`config.mk`:
```
export PLATFORM = asap7
export DESIGN_NAME = genius_param
export DESIGN_NICKNAME = d
export VERILOG_FILES = /design/src/rtl/genius_param.sv
export SDC_FILE = /design/constraint.sdc
export NUM_CORES = 1
export LEC_CHECK = 0
export BUFFER_PORTS_ARGS = -buffer_cell BUFx2_ASAP7_75t_R
export CELL_PAD_IN_SITES_DETAIL_PLACEMENT = 0
export CELL_PAD_IN_SITES_GLOBAL_PLACEMENT = 2
export CORE_AREA = 3 3 21.1 19.5
export CORNER = TC
export CTS_CLUSTER_SIZE = 40
export DETAILED_ROUTE_END_ITERATION = 12
export DIE_AREA = 0 0 24.1 22.5
export HOLD_SLACK_MARGIN = 2.0
export PLACE_DENSITY = 0.72
export SLEW_MARGIN = 15
export SYNTH_ARGS = -nofsm -noshare
export SYNTH_HDL_FRONTEND = slang
export SYNTH_SLANG_ARGS = --single-unit
```
`constraint.sdc`:
```
# times in ps, capacitances in fF
create_clock -name clock -period 610 [get_ports clock]
set_input_delay 61 -clock clock [delete_from_list [all_inputs] [get_ports clock]]
set_output_delay 61 -clock clock [all_outputs]
set_load 0.5 [all_outputs]
```
`src/rtl/genius_param.sv`:
```
// genius_param: parametrised "Genius"/Simon memory game. An LFSR extends a symbol
// sequence by one entry per level; the player echoes it back on one-hot buttons.
module genius_param #(
  parameter int unsigned NUM_BTNS      = 4,
  parameter int unsigned MAX_LEVEL     = 16,
  parameter int unsigned SHOW_TICKS    = 4,
  parameter int unsigned GAP_TICKS     = 2,
  parameter int unsigned TIMEOUT_TICKS = 1000,
  parameter int unsigned SYM_W         = (NUM_BTNS > 1) ? $clog2(NUM_BTNS) : 1,
  parameter int unsigned LVL_W         = $clog2(MAX_LEVEL + 1)
) (
  input  logic                 clock,
  input  logic                 reset,
  input  logic                 start,
  input  logic [15:0]          seed,
  input  logic [NUM_BTNS-1:0]  btn,
  output logic                 show_valid,
  output logic [SYM_W-1:0]     show_symbol,
  output logic [LVL_W-1:0]     level,
  output logic [MAX_LEVEL-1:0] progress,
  output logic                 busy,
  output logic                 win,
  output logic                 lose
);

  localparam int unsigned AW        = (MAX_LEVEL > 1) ? $clog2(MAX_LEVEL) : 1;
  localparam int unsigned TICK_MX   = (SHOW_TICKS > GAP_TICKS) ? SHOW_TICKS : GAP_TICKS;
  localparam int unsigned TW        = (TICK_MX > 0) ? $clog2(TICK_MX + 1) : 1;
  localparam int unsigned TOW       = (TIMEOUT_TICKS > 0) ? $clog2(TIMEOUT_TICKS + 1) : 1;
  localparam logic [15:0] LFSR_INIT = 16'hACE1;

  typedef enum logic [2:0] {
    IDLE, SHOW_ON, SHOW_GAP, WAIT_INPUT, LEVEL_UP, WIN, LOSE
  } state_e;

  state_e               state_q, state_d;
  logic [LVL_W-1:0]     index_q, index_d;
  logic [LVL_W-1:0]     level_q, level_d;
  logic [MAX_LEVEL-1:0] progress_q, progress_d;
  logic [TW-1:0]        tick_q, tick_d;
  logic [TOW-1:0]       to_q, to_d;
  logic [15:0]          lfsr_q, lfsr_d;
  logic [NUM_BTNS-1:0]  btn_prev_q;
  logic                 show_valid_q, show_valid_d;
  logic [SYM_W-1:0]     show_symbol_q, show_symbol_d;
  logic                 busy_q, busy_d;
  logic                 win_q, win_d;
  logic                 lose_q, lose_d;

  logic [SYM_W-1:0]     mem_q [MAX_LEVEL];
  logic                 mem_we;
  logic [AW-1:0]        mem_waddr;
  logic [SYM_W-1:0]     mem_wdata;

  logic                 seq_done;
  logic [15:0]          seed_eff;
  logic [NUM_BTNS-1:0]  press;
  logic [SYM_W-1:0]     cur_sym;
  logic [NUM_BTNS-1:0]  exp_btn;
  logic                 correct;
  logic [SYM_W-1:0]     disp_sym;

  function automatic logic [15:0] lfsr_step(input logic [15:0] v);
    return {v[14:0], v[15] ^ v[13] ^ v[12] ^ v[10]};
  endfunction

  function automatic logic [SYM_W-1:0] to_sym(input logic [15:0] v);
    return SYM_W'(v % 16'(NUM_BTNS));
  endfunction

  assign seed_eff = (seed == 16'h0000) ? LFSR_INIT : seed;
  assign press    = btn & ~btn_prev_q;
  assign cur_sym  = mem_q[AW'(index_q)];
  assign exp_btn  = NUM_BTNS'(1) << cur_sym;
  assign correct  = (press == exp_btn) && (btn == exp_btn);

  // Next-state and datapath updates
  always_comb begin
    state_d    = state_q;
    index_d    = index_q;
    level_d    = level_q;
    progress_d = progress_q;
    tick_d     = tick_q;
    to_d       = to_q;
    lfsr_d     = lfsr_q;
    mem_we     = 1'b0;
    mem_waddr  = '0;
    mem_wdata  = '0;
    seq_done   = 1'b0;

    unique case (state_q)
      IDLE, WIN, LOSE: begin
        if (start) begin
          mem_we     = 1'b1;
          mem_waddr  = '0;
          mem_wdata  = to_sym(seed_eff);
          lfsr_d     = lfsr_step(seed_eff);
          level_d    = LVL_W'(1);
          progress_d = '0;
          index_d    = '0;
          tick_d     = '0;
          to_d       = '0;
          state_d    = SHOW_ON;
        end
      end
      SHOW_ON: begin
        if (tick_q == TW'(SHOW_TICKS - 1)) begin
          tick_d = '0;
          if (GAP_TICKS != 0) state_d = SHOW_GAP;
          else                seq_done = 1'b1;
        end else begin
          tick_d = tick_q + TW'(1);
        end
      end
      SHOW_GAP: begin
        if (tick_q == TW'(GAP_TICKS - 1)) begin
          tick_d   = '0;
          seq_done = 1'b1;
        end else begin
          tick_d = tick_q + TW'(1);
        end
      end
      WAIT_INPUT: begin
        if (press != '0) begin
          if (correct) begin
            progress_d[AW'(index_q)] = 1'b1;
            to_d    = '0;
            index_d = index_q + LVL_W'(1);
            if (index_d == level_q)
              state_d = (level_q == LVL_W'(MAX_LEVEL)) ? WIN : LEVEL_UP;
          end else begin
            state_d = LOSE;
          end
        end else if (TIMEOUT_TICKS != 0) begin
          to_d = to_q + TOW'(1);
          if (to_d == TOW'(TIMEOUT_TICKS)) state_d = LOSE;
        end
      end
      LEVEL_UP: begin
        mem_we     = 1'b1;
        mem_waddr  = AW'(level_q);
        mem_wdata  = to_sym(lfsr_q);
        lfsr_d     = lfsr_step(lfsr_q);
        level_d    = level_q + LVL_W'(1);
        progress_d = '0;
        index_d    = '0;
        tick_d     = '0;
        state_d    = SHOW_ON;
      end
      default: state_d = IDLE;
    endcase

    // End of one displayed symbol: show the next one or hand over to the player
    if (seq_done) begin
      if ((index_q + LVL_W'(1)) < level_q) begin
        index_d = index_q + LVL_W'(1);
        state_d = SHOW_ON;
      end else begin
        index_d = '0;
        to_d    = '0;
        state_d = WAIT_INPUT;
      end
    end
  end

  // Bypass the memory when the symbol being shown is written this same cycle
  assign disp_sym = (mem_we && (mem_waddr == AW'(index_d))) ? mem_wdata : mem_q[AW'(index_d)];

  always_comb begin
    show_valid_d  = (state_d == SHOW_ON);
    show_symbol_d = (state_d == SHOW_ON) ? disp_sym : '0;
    busy_d        = !((state_d == IDLE) || (state_d == WIN) || (state_d == LOSE));
    win_d         = (state_d == WIN);
    lose_d        = (state_d == LOSE);
  end

  always_ff @(posedge clock or negedge reset) begin
    if (!reset) begin
      state_q       <= IDLE;
      index_q       <= '0;
      level_q       <= '0;
      progress_q    <= '0;
      tick_q        <= '0;
      to_q          <= '0;
      lfsr_q        <= LFSR_INIT;
      btn_prev_q    <= '0;
      show_valid_q  <= 1'b0;
      show_symbol_q <= '0;
      busy_q        <= 1'b0;
      win_q         <= 1'b0;
      lose_q        <= 1'b0;
    end else begin
      state_q       <= state_d;
      index_q       <= index_d;
      level_q       <= level_d;
      progress_q    <= progress_d;
      tick_q        <= tick_d;
      to_q          <= to_d;
      lfsr_q        <= lfsr_d;
      btn_prev_q    <= btn;
      show_valid_q  <= show_valid_d;
      show_symbol_q <= show_symbol_d;
      busy_q        <= busy_d;
      win_q         <= win_d;
      lose_q        <= lose_d;
    end
  end

  // Sequence storage needs no reset: every entry is written before it is read
  always_ff @(posedge clock) begin
    if (mem_we) mem_q[mem_waddr] <= mem_wdata;
  end

  assign show_valid  = show_valid_q;
  assign show_symbol = show_symbol_q;
  assign level       = level_q;
  assign progress    = progress_q;
  assign busy        = busy_q;
  assign win         = win_q;
  assign lose        = lose_q;

endmodule
```
==> summary.txt, run 1 <==
Outcome
  – Outcome: completed

Finish
  – Final nets: 843
  – Area grow syn2layout: 10.5%
  – Final Instance Area: roughly 100 um^2
  – Post-Layout Cell Count: roughly 950
  – Register area: ~35 um^2
  – Fraction of layout cells with a size suffix above 1: 30.2%
  – # fillers: 1,492
  – Ant diodes: 0
  – Area of the multi-input gates: around 50 um^2

Synthesis
  – Ys Warns: 1
  – Post-synthesis instance area: 93.0 um^2
  – Distinct cells, synth: 45
  – Sequential area share after synthesis: 37.7%
  – Post-Synthesis Cells: 723
  – Main flop type after synthesis: DFFASRHQNx1
  – Syn Area/Cell: roughly 0.13 um^2
  – Asr flop ratio synth: 68.0%
  – Seq cells post-synth: 100

Critical path
  – Worst-path maximum fanout: 25
  – Crit path capture type: register
  – Most used cell, CP: OA211x2
  – RR Startpoint: index_q[0]
  – Max stage delay on crit path: 74 ps
  – CP Launch Point: index_q[0]
  – Worst setup path class: register to register
  – Startpoint types: register
  – Crit-path cells: BUFx6f, AND2x2, OA211x2, AO21x1, OA211x2, OR5x1, NAND3x1, AND5x2, OA33x2, OA22x2, AO32x1, OR4x1, AND4x2
  – WP data arrival: 647 ps
  – Worst R2R Path Depth: 13
  – Slowest stage cell on the critical path: DFFASRHQNx1
  – CP required: about 670 ps

Worst hold path
  – Class of the worst hold path: input port to register
  – Worst Hold Depth: 2
  – Hold Startpoint: btn[0]

Route
  – Total number of vias: 6,784
  – M3 wire len: 1.01 mm
  – Post-route ant nets: 0
  – TritonRoute pass-1 iters: 4
  – Routed wl M4: 196 um
  – Routed WL: 2.29 mm
  – Post-route M2 wirelength: 1.06 mm
  – WL per Instance: 2.42 um
  – Residual DRC count: 0
  – Via density: 7.18
  – Initial DRC Count: 205

Placement
  – Gpl congestion: between 0.5 and 0.6
  – Placed Cells: 925
  – Detail Placement HPWL: 1.73 mm
  – Setup WS pre-CTS: between 20 and 30 ps
  – Post-DP Area: about 100 um^2
  – PortBufs: between 40 and 50

STA
  – Worst Skew: 7.71 ps
  – Final setup vio count: 0
  – Measured slew at the worst slew-check pin: approximately 220 ps
  – Hold Vio Cnt, Final: 0
  – Period utilisation layout: 96.6%
  – Slew Viols, Final: 0
  – Minimum clock period: 589 ps
  – Hold Slack: 11.7 ps
  – Final WS setup: 21.0 ps
  – Fmax: roughly 1700 MHz
  – RSZ-0062 raised after global routing: false
  – Slew Limit Headroom: 31.3%
  – Final setup TNS: 0 ps

Power
  – VDD IR max: 1780 uV
  – Power per Cell Area: slightly below 7000 nW/um^2
  – Leak: between 80 and 90 nW

Clocking
  – Clock Path Buffers: 2
  – CTS H-Tree Depth: 3
  – CTS sink cnt: 100
  – Setup bufs post-CTS: 0
  – Clk pin slew, worst setup/hold paths: 35 ps
  – CTS Hold Bufs: 4
  – TritonCTS buffer count: 9
  – Worst-skew pair later-pin latency: 72 ps
  – CTS root buffer: BUFx4
  – CTS tree: built
  – Post-CTS resize count: 0

GRT
  – Aggregate global-route resource usage: 5.04%
  – M2 global-route usage: 12.6%
  – Vias in the first global route: 6,010
  – Remaining Overflow, GRT: 0
  – M4 Use GR: ~2.1%
  – Grt M3 use: under 10%
  – Most used routing layer: M2
  – Largest net degree at the start of global routing: 46
  – First-pass GRT wire length: ~3.5 mm

Flow run
  – Max Cap Violations: 0

Floorplan
  – Die height: 22.5 um
  – I/O pins: 50
  – Core area: 292 um^2
  – Initial Util: 31.8%
  – Die X-Extent: 24.1 um
  – Num rows: 60
  – Die Area: 542 um^2
[through the flow]
step / util [%] / total power [mW]
final: 35.2 / 0.703
after detailed placement: 34.3 / 0.583
after global placement: 34.3 / 0.584
after floorplan: - / 0.541
after CTS: 35.2 / 0.708
after global routing: 35.2 / 0.733
[synthesized netlist by cell type, types with 3 or more instances]
master,number,share of area [%]
INVx1,95,4.5
NAND2x1,80,7.5
OA21x2,75,8.2
DFFASRHQNx1,68,28
AO21x1,41,3.9
BUFx2,35,2.7
OR3x1,34,3.2
DFFHQNx1,32,10
AND2x2,27,2.5
NOR2x1,25,2.4
AND3x1,23,2.2
OA211x2,23,2.9
AND4x1,17,1.9
AO32x1,15,1.9
OAI21x1,15,1.9
OR2x2,15,1.4
OR4x1,14,1.5
AOI21x1,12,1.5
AO221x1,11,1.7
XNOR2x2,11,1.9
AOI211x1,7,1.3
OA22x2,5,0.78
OR5x1,5,0.63
BUFx3,4,0.38
AO22x1,3,0.42
OA33x2,3,0.47
OAI22x1,3,0.47
[critical path: cells and delay by family, from the launching register on]
family / cells / cell delay (ps)
compound gates: 6 / 231
simple gates: 6 / 225
flops: 1 / 74
buf+inv: 1 / 34
[cells by family (layout without fill, tap and decap cells)]
logic type	count (synthesis)	count (layout)	share of synthesized area [%]
AOI/OAI and AO/OA	219	219	26.6
other	1	68	0.0470
adders and majority gates	2	2	0.282
xor gates and xnor gates	12	12	2.07
and+or+nand+nor	248	248	24.5
buffers and inverters	141	176	8.73
DFF	100	100	37.7
[metal layers]
layer	up-vias	part of all wire [%]
M1	2635	-
M2	3852	46
M3	268	44
M4	29	8.6
M5	0	1.1
M6	0	0
M7	-	0
[final timing paths]
kind | slack [ps] | end
worst max-delay path | 21 | show_symbol[1]
worst min-delay path | 12 | btn_prev_q[0]
worst max register to register | 21 | show_symbol[1]
worst min register to register | 57 | lfsr_q[0]
max in group asynchronous | 456 | progress[10]
min in group asynchronous | 28 | tick_q[1]
[registers in the layout, indices dropped and copies added (netlist names), 2 cells and up]
signal / count
progress: 16
level: 5
state_q: 3
lfsr_q: 16
tick_q: 3
show_symbol: 2
index_q: 5
btn_prev_q: 4
to_q: 10
mem_q: 32
[cell type report]
class                   count  share of cell area, %
multi-input cells         481                   48.4
flip-flops and latches    100                   34.2
repair buffers             63                   4.78
inverters                  97                   4.17
well taps                 120                   3.41
tie cells                  68                   2.89
clock buffers              12                   1.55
clock inverters             4                  0.638
[placed cells by master, fill, tap and decap left out, drive strengths merged, types with 2 or more instances in the layout]
master,count
AOI21,12
OA33,3
DFFASRHQN,68
TIEHI,68
AND2,27
XNOR2,11
AND4,19
AOI211,7
OA211,23
AO21,42
AO221,11
OAI22,3
OR4,14
AND5,3
OAI21,15
DFFHQN,32
NOR3,2
NOR2,25
OR3,34
MAJ,2
OA22,5
OR5,5
NAND2,80
OA21,75
AO32,15
INV,100
AOI22,2
OR2,15
AO22,3
BUF,75
AND3,23
[report_power, final]
group | total, mW | leakage, nW | switching (mW) | internal, mW
combinational | 0.326 | 63.9 | 0.177 | 0.149
sequential | 0.250 | 17.6 | 0.0331 | 0.217
clock | 0.127 | 2.62 | 0.0732 | 0.0535
total | 0.703 | 84.1 | 0.283 | 0.420
Power figures use the tool's default switching activity.
==> inputs of run 2 (changes only) <==
PLACE_DENSITY = 0.74   (was 0.72)
==> run 2 against run 1 <==
- register-to-register slack improved by 2 ps
- critical endpoint unchanged
- via count rose by 1.7%
- cell area is 0.79% higher
- largest power group unchanged
- highest routed layer unchanged
- fmax up 0.38%
- first-iteration DRC count grew 25%
==> summary.txt, run 2 (synthesis gave the netlist of run 1 again) <==
Outcome
  – Outcome: completed

Critical path
  – Worst path bufs/invs: 1 (unchanged)
  – Startpoint types: register
  – Crit-path cells: BUFx6f, AND2x2, OA211x2, AO21x1, OA211x2, OR5x1, NAND3x1, AND5x2, OA33x2, OA22x2, AO32x1, OR4x1, AND4x2
  – Crit path capture type: register
  – Worst setup path class: register to register
  – WP data arrival: 641 ps (-6 ps)
  – Slowest stage cell on the critical path: DFFASRHQNx1
  – Worst-path maximum fanout: 25 (unchanged)
  – Most used cell, CP: OA211x2
  – Flop-to-flop setup slack: 23 ps (+2 ps)
  – Cell family with most CP delay: compound AO/OA/AOI/OAI gates
  – CP required: 664 ps (-4 ps)
  – Max stage delay on crit path: 73 ps (about the same)

GRT
  – First-pass GRT wire length: 3.44 mm (-1.0%)
  – Aggregate global-route resource usage: 4.97% (-0.068 points)
  – Vias in the first global route: 6,036 (+0.43%)
  – Largest net degree at the start of global routing: 46 (unchanged)
  – Remaining Overflow, GRT: 0 (unchanged)

Clocking
  – CTS H-Tree Depth: 3 (unchanged)
  – Clk pin slew, worst setup/hold paths: 32 ps (-2 ps)
  – Setup bufs post-CTS: 0 (unchanged)
  – TritonCTS buffer count: 9 (unchanged)
  – CTS sink cnt: 100 (unchanged)
  – CTS root buffer: BUFx4
  – Worst-skew pair later-pin latency: 71 ps (-2 ps)
  – CTS tree: built
  – Post-CTS resize count: 0 (unchanged)
  – Clock Path Buffers: 2 (unchanged)

Route
  – Post-route ant nets: 0 (unchanged)
  – Initial DRC Count: 256 (+25%)
  – M3 wire len: 1.00 mm (-0.59%)
  – Routed WL: 2.29 mm (about the same)
  – Total number of vias: 6,900 (+1.7%)
  – Via density: 7.29 (+1.5%)
  – TritonRoute pass-1 iters: 4 (unchanged)
  – Routed wl M4: 231 um (+18%)
  – Post-route M2 wirelength: 1.02 mm (-3.8%)
  – WL per Instance: 2.42 um (-0.12%)
  – Residual DRC count: 0 (unchanged)

STA
  – Worst Skew: 7.08 ps (-0.627 ps)
  – Slew Viols, Final: 0 (unchanged)
  – Measured slew at the worst slew-check pin: 157 ps (-63.1 ps)
  – Fmax: 1700 MHz (+0.38%)
  – Final setup vio count: 0 (unchanged)
  – Period utilisation layout: 96.2% (-0.37 points)
  – Slew Limit Headroom: 51.1% (+20 points)
  – Hold Vio Cnt, Final: 0 (unchanged)
  – Final WS setup: 23.2 ps (+2.25 ps)
  – Final setup TNS: 0 ps (unchanged)
  – RSZ-0062 raised after global routing: false
  – Minimum clock period: 587 ps (-2.25 ps)

Floorplan
  – Num rows: 60 (unchanged)
  – Die X-Extent: 24.1 um (unchanged)
  – I/O pins: 50 (unchanged)
  – Core area: 292 um^2 (unchanged)
  – Die Area: 542 um^2 (unchanged)
  – Die height: 22.5 um (unchanged)
  – Initial Util: 31.8% (unchanged)

Placement
  – Gpl congestion: 0.536 (+0.30%)
  – PortBufs: 49 (unchanged)
  – Detail Placement HPWL: 1.72 mm (-0.35%)
  – Setup WS pre-CTS: 32.3 ps (+2.53 ps)

Finish
  – Ant diodes: 0 (unchanged)
  – Most common cell after layout, fill and taps aside: INVx1
  – Max FFs per register: 32 (unchanged)
  – Reg with most FFs: mem_q
  – Final nets: 845 (+0.24%)
  – Commonest non-fill, non-tap cells in the layout: INVx1, NAND2x1, OA21x2
  – Fraction of layout cells with a size suffix above 1: 30.4% (+0.17 points)
  – # fillers: 1,467 (-1.7%)
  – Area grow syn2layout: 11.4%

Power
  – VDD IR max: 1750 uV (-1.9%)
  – Power per Cell Area: 7150 nW/um^2 (+4.5%)
  – Leak: 86.1 nW (+2.3%)

Flow run
  – Max Cap Violations: 0 (unchanged)

Worst hold path
  – Class of the worst hold path: input port to asynchronous set/reset pin
==> run 2: cell count changes in the layout (fill, tap and decap cells not counted), sizes merged <==
cell and change:
BUF +4, INV -1, CKINVDC -1
==> run 2: repair_timing <==
| item | CTS | global route |
|---|---|---|
| setup endpoints to repair | 0 | 0 |
| hold buffers | 4 | 0 |
| endpoints found under the hold margin | 4 | 0 |
==> run 2: final timing paths <==
kind	from	endpoint	cells past startpoint
max reg2reg	index_q[0]	show_symbol[1]	13
max in group asynchronous	reset	progress[5]	2
max	index_q[0]	show_symbol[1]	13
min	reset	level[3]	1
min reg2reg	lfsr_q[0]	lfsr_q[0]	1
min in group clock	btn[1]	btn_prev_q[1]	2
==> run 2: layer usage <==
metal	GRT usage (%)	up-vias	share of wire, %
M1	-	2639	-
M2	12.3	3869	44
M3	8.89	358	44
M4	2.20	34	10
M5	0.883	0	1.7
M6	0	0	0
M7	0	-	0
==> run 2: cell type report <==
cell class	instances	area (um^2)	share of cell area, %
clock buffer	14	2.74	2.65
clock inverter	2	0.146	0.141
sequential	100	35.1	33.9
inverter	97	4.29	4.14
timing repair buffer	65	5.09	4.91
tap	120	3.50	3.38
tie	68	2.97	2.87
multi-input combinational	481	49.7	48.0
==> run 2: through the flow <==
stage | instance area (um^2) | total power, mW | cells | util, % | hold slack, ps
6_report | 104 | 0.740 | 947 | 35.4 | 11.4
2_1_floorplan | 95.9 | 0.541 | 790 | - | 34.3
4_1_cts | 104 | 0.745 | 947 | 35.4 | 9.18
3_3_place_gp | 100 | 0.583 | 927 | 34.4 | 58.5
5_1_grt | 104 | 0.769 | 947 | 35.4 | 8.01
3_5_place_dp | 100 | 0.583 | 927 | 34.4 | 58.4
==> run 2: power breakdown <==
part           total, mW  internal [mW]  switching [mW]
Combinational      0.326          0.149           0.177
Sequential         0.249          0.217          0.0329
Clock              0.164         0.0946          0.0698
